--- config.mk ---
export PLATFORM = ihp-sg13g2
export DESIGN_NAME = mux_scan_ctrl
export DESIGN_NICKNAME = d
export VERILOG_FILES = /design/src/rtl/mux_scan_pkg.sv /design/src/rtl/mux_scan_ctrl.sv
export SDC_FILE = /design/constraint.sdc
export NUM_CORES = 1
export LEC_CHECK = 0
export BUFFER_PORTS_ARGS = -buffer_cell sg13g2_buf_2
export CAP_MARGIN = 0
export CORE_MARGIN = 25
export CORE_UTILIZATION = 50
export DETAILED_ROUTE_END_ITERATION = 16
export PLACE_DENSITY = 0.83
export SETUP_SLACK_MARGIN = 0.05
export SLEW_MARGIN = 20
export SYNTH_ARGS = -nofsm -noshare
export SYNTH_HDL_FRONTEND = slang
export SYNTH_SLANG_ARGS = --single-unit
--- constraint.sdc ---
create_clock -name CLK -period 1.1 [get_ports CLK]
set_input_delay 0.11 -clock CLK [delete_from_list [all_inputs] [get_ports CLK]]
set_output_delay 0.11 -clock CLK [all_outputs]
set_load 0.05 [all_outputs]
--- src/rtl/mux_scan_pkg.sv ---
// Shared definitions for the mux scan sequencer: default sizes, the FSM
// state encoding and the lane bit-offset helper.
package mux_scan_pkg;

  localparam int NUM_INPUTS_DEF = 31;
  localparam int DATA_W_DEF     = 2;
  localparam int SEL_W_DEF      = 5;

  typedef enum logic [1:0] {
    IDLE    = 2'd0,
    SETTLE  = 2'd1,
    CAPTURE = 2'd2,
    DONE    = 2'd3
  } scan_state_e;

  // LSB position of a lane inside the packed snapshot vector.
  function automatic int lane_lsb(input int lane, input int data_w);
    return lane * data_w;
  endfunction

endpackage

--- src/rtl/mux_scan_ctrl.sv ---
// Mux scan sequencer: steps the mux select through every input lane, samples
// the combinational mux output into a packed snapshot and offers it
// downstream with a valid/ready handshake.
// Optional build macro MUX_SCAN_PARITY_EN adds result_parity, the XOR of all
// captured bits.
//
// state   | meaning
// --------+-------------------------------------------------------------
// IDLE    | waiting for start; snapshot not valid
// SETTLE  | select just changed, waiting for the mux output to settle
// CAPTURE | sample mux_out into lane mux_sel, advance select
// DONE    | snapshot valid, held until result_ready
module mux_scan_ctrl
  import mux_scan_pkg::*;
#(
  parameter int NUM_INPUTS    = NUM_INPUTS_DEF,
  parameter int DATA_W        = DATA_W_DEF,
  parameter int SEL_W         = SEL_W_DEF,
  parameter int SETTLE_CYCLES = 0
) (
  input  logic                         CLK,
  input  logic                         RST_N,
  input  logic                         start,
  input  logic                         abort,
  output logic [SEL_W-1:0]             mux_sel,
  input  logic [DATA_W-1:0]            mux_out,
  output logic                         busy,
  output logic                         result_valid,
  input  logic                         result_ready,
`ifdef MUX_SCAN_PARITY_EN
  output logic                         result_parity,
`endif
  output logic [NUM_INPUTS*DATA_W-1:0] result_data
);

  // 4 bits covers the full 0..15 settle range.
  localparam int CNT_W = 4;

  scan_state_e                 state_q, state_d;
  logic [SEL_W-1:0]            sel_q, sel_d;
  logic [CNT_W-1:0]            cnt_q, cnt_d;
  logic [NUM_INPUTS*DATA_W-1:0] data_q, data_d;
`ifdef MUX_SCAN_PARITY_EN
  logic                        par_q, par_d;
`endif

  // Next-state, select, settle counter and snapshot update.
  always_comb begin
    state_d = state_q;
    sel_d   = sel_q;
    cnt_d   = cnt_q;
    data_d  = data_q;
`ifdef MUX_SCAN_PARITY_EN
    par_d   = par_q;
`endif

    if (abort) begin
      // Abort wins over start and over a completing handshake.
      state_d = IDLE;
      sel_d   = '0;
      cnt_d   = '0;
      data_d  = '0;
`ifdef MUX_SCAN_PARITY_EN
      par_d   = 1'b0;
`endif
    end else begin
      unique case (state_q)
        IDLE: begin
          if (start) begin
            sel_d  = '0;
            data_d = '0;
`ifdef MUX_SCAN_PARITY_EN
            par_d  = 1'b0;
`endif
            if (SETTLE_CYCLES == 0) begin
              state_d = CAPTURE;
            end else begin
              state_d = SETTLE;
              cnt_d   = CNT_W'(SETTLE_CYCLES);
            end
          end
        end

        SETTLE: begin
          cnt_d = cnt_q - CNT_W'(1);
          if (cnt_q <= CNT_W'(1)) begin
            state_d = CAPTURE;
          end
        end

        CAPTURE: begin
          for (int i = 0; i < NUM_INPUTS; i++) begin
            if (sel_q == SEL_W'(i)) begin
              data_d[lane_lsb(i, DATA_W) +: DATA_W] = mux_out;
            end
          end
`ifdef MUX_SCAN_PARITY_EN
          par_d = par_q ^ (^mux_out);
`endif
          if (sel_q == SEL_W'(NUM_INPUTS - 1)) begin
            // Park the select on lane 0; the mux default lane is never driven.
            sel_d   = '0;
            state_d = DONE;
          end else begin
            sel_d = sel_q + SEL_W'(1);
            if (SETTLE_CYCLES == 0) begin
              state_d = CAPTURE;
            end else begin
              state_d = SETTLE;
              cnt_d   = CNT_W'(SETTLE_CYCLES);
            end
          end
        end

        DONE: begin
          if (result_ready) begin
            state_d = IDLE;
          end
        end

        default: begin
          state_d = IDLE;
        end
      endcase
    end
  end

  // State and datapath registers; reset drops any partial result.
  always_ff @(posedge CLK or negedge RST_N) begin
    if (!RST_N) begin
      state_q <= IDLE;
      sel_q   <= '0;
      cnt_q   <= '0;
      data_q  <= '0;
`ifdef MUX_SCAN_PARITY_EN
      par_q   <= 1'b0;
`endif
    end else begin
      state_q <= state_d;
      sel_q   <= sel_d;
      cnt_q   <= cnt_d;
      data_q  <= data_d;
`ifdef MUX_SCAN_PARITY_EN
      par_q   <= par_d;
`endif
    end
  end

  assign mux_sel      = sel_q;
  assign busy         = (state_q == SETTLE) || (state_q == CAPTURE);
  assign result_valid = (state_q == DONE);
  assign result_data  = data_q;
`ifdef MUX_SCAN_PARITY_EN
  assign result_parity = par_q;
`endif

endmodule
==> flow_summary.toml <==
[outcome]
status = "finished with violations"
violations = "fanout limit"

[critical_path]
arrival_ns = 1.28
timing.rr.start = "state_q[1]"
setup.worst_path.start_class = "register"
critPathKind = "reg2reg"
endpoint_kind = "register"
crit-reg2reg-capture = "result_data[10]"
timing.reg2reg.setup_slack_ns = 0.04
reg2reg_depth = 6
critPathRequiredTime_ns = 1.32
worstPathMaxFanout = 7

[final_layout]
multi_input_area_um2 = 2749
nets = 545
fill_cells = 626
syn2layout_area_growth_pct = 26.97
regArea_um2 = 3589
layout-drive-gt1-share_pct = 29.40
n_antenna_cell = 0

[drt]
viasPerCell = 6.318
drt_pass1_iterations = 4
metal2_length_um = 8221
dr_total_vias = 3481
route.metal3.wl_um = 6590
antenna_left = 0
wl_per_cell_um = 28.37
drt_wl_total_um = 15630
drt-initial-drc-count = 276
wl_metal4_um = 820
drc_errors = 0

[timing]
relSlewSlack_pct = 90.23
worst_slack_ns = 0.04496
fanout_violations = 1
clock_skew_ns = 0.004567
fmax_ghz = 0.9478
layout_min_cycle_time_ns = 1.055
period_share_pct = 95.91
setup_viol = 0
tightest_slew_ns = 0.2450
final_hold_viol_count = 0
tns_ns = 0
slew_viol_final = 0
rsz0062_at_grt = "true"

[floorplan]
num_tap_cells = 0
rows = 30
io_pins = 76
die_w_um = 165.4
design.die.area_um2 = 27340
start_util_pct = 51.14
die_h_um = 165.4
core_um2 = 13010

[clock_network]
cts_sinks = 73
cts.path.max_buffers = 2
numCtsBuffers = 17
h-tree-depth = 4
ctsRootBufferMaster = "buf_4"
cts.clk_slew.worst_paths_ns = 0.03
cts_tree = "built"
insertion_delay_ns = 0.34

[yosys]
synth_area_per_cell_um2 = 17.28
syn_inst = 385
synth_top_area_share_pct = 53.75
syn_area_um2 = 6653
yosys_warnings = 1
synth_top_area_cell = "dfrbpq_1"
ys_ff_latch = 73
ys_types = 29
synth.net_count = 392
seq_area_frac_synth_pct = 53.75
synthTopCellsByArea = "dfrbpq_1, a21o_1, o21ai_1"

[worst_hold_path]
holdPathEnd = "state_q[1]"
hold_depth = 5
hp-class = "in2reg"
min_from = "start"

[global_route]
grt_pass1_wl_um = 22670
antenna_found_initial = 0
grt-ovfl-total = 0
grt_pass1_vias = 3435
grt_max_degree = 17
grt_usage_pct = 7.497

[place]
pre_cts_ws_ns = 0.01193
numPortBuffers = 75
gp_congestion = 0.4896
dp_hpwl_um = 11560

[pwr]
p_int_mw = 5.131
p_total_mw = 6.416
leakage_nw = 346.3
ir_drop_uv = 14100
p_switching_mw = 1.285
swShare_pct = 20.03
powerDensity_nw_per_um2 = 759.5
comb_power_share_pct = 11.8
sequentialPowerShare_pct = 57.8
clkPwrFrac_pct = 30.4

[job]
maxCapViolCount = 0
-- worst max-delay path by stage --
stage               start              end  slack [ns]  depth (start not counted)
6_report       state_q[1]  result_data[10]        0.04                          6
5_1_grt        state_q[1]  result_data[61]       0.009                          6
4_1_cts        state_q[0]             busy        0.04                          3
3_5_place_dp   state_q[0]  result_data[22]        0.01                          5
3_3_place_gp   mux_sel[1]  result_data[47]        0.06                          6
2_1_floorplan  mux_sel[1]   result_data[4]        0.08                          5
-- kinds of logic after synthesis --
group | Yosys count | share of synthesized area [%]
flops | 73 | 53.75
compound gates | 106 | 17.53
simple gates | 164 | 22.12
xor+xnor | 4 | 0.8727
buf+inv | 38 | 5.727
-- state kept, by name, indices dropped and copies added, names as in the netlist --
register     count
cnt_q            4
result_data     62
mux_sel          5
state_q          2
-- cells in the mapped netlist --
cell type and count:
nor4_1 2, or2_1 4, inv_1 12, nand2_1 26
nor2b_1 21, or2_2 1, nand2b_1 7, buf_4 7
nand4_1 4, a21o_1 51, buf_1 9, buf_2 6
nor3_1 21, xor2_1 2, a21oi_1 13, nand3_1 17
and3_1 1, xnor2_1 2, nand2_2 1, buf_8 4
and2_1 14, nor2_1 32, a22oi_1 11, nor2_2 1
nor3_2 6, dfrbpq_1 73, nand3b_1 4, o21ai_1 31
nand2b_2 2
-- metal layers --
metal,global-route usage (%),vias to the layer above,share of wire (%)
Metal4,0.4046,0,5.2
Metal5,0,-,0
Metal2,19.02,1631,53
Metal3,11.48,146,42
Metal1,-,1704,-
-- stage by stage --
step | std cells | utilization [%] | cell area, um2 | hold WS [ns]
after floorplan | 385 | - | 6662 | 0.2070
after global placement | 497 | 58.33 | 7588 | 0.2911
after detailed placement | 497 | 58.33 | 7588 | 0.2911
after CTS | 533 | 62.85 | 8176 | 0.03556
after global routing | 551 | 64.94 | 8448 | 0.1140
final | 551 | 64.94 | 8448 | 0.1026
-- cell type report --
cell class | count | share of cell area (%)
multi-input cells | 274 | 32.54
clock inverters | 7 | 0.4510
inverters | 12 | 0.7732
flip-flops and latches | 73 | 42.48
clock buffers | 25 | 5.326
repair buffers | 160 | 18.43
-- worst max-delay path, cell delays in order (launching register included) --
cell and delay [ns]:
dfrbpq_2 0.22, buf_1 0.09, nand2_1 0.15, nor3_2 0.17
buf_2 0.12, nor2b_1 0.10, a21o_1 0.08
-- repair_timing --
| item | 4_1_cts | 5_1_grt |
|---|---|---|
| gates resized for setup | 11 | 29 |
| endpoints found under the hold margin | 6 | 0 |
| pin swaps | 2 | 15 |
| hold buffers | 4 | 0 |
| setup buffers | 0 | 18 |
| endpoints found under the setup margin | 25 | 70 |
-- layout by cell type (no fill, tap or decap), types with 5 or more instances in the layout --
cell	count
a21o_1	51
a21oi_1	13
a22oi_1	11
and2_1	13
buf_1	50
buf_2	101
buf_4	5
buf_8	25
dfrbpq_1	66
dfrbpq_2	7
inv_1	19
nand2_1	21
nand2_2	6
nand2b_1	5
nand3_1	17
nor2_1	30
nor2b_1	19
nor3_1	20
nor3_2	7
o21ai_1	31
-- power groups by stage --
stage                     clock [mW]  combinational (mW)  sequential [mW]
after CTS                       1.97               0.681             3.70
after global placement             0               0.643             3.74
after detailed placement           0               0.664             3.74
after global routing            2.09               0.817             3.71
final                           1.95               0.755             3.71
after floorplan                    0               0.372             3.80
Note: power is estimated with default switching activity, not from simulation.
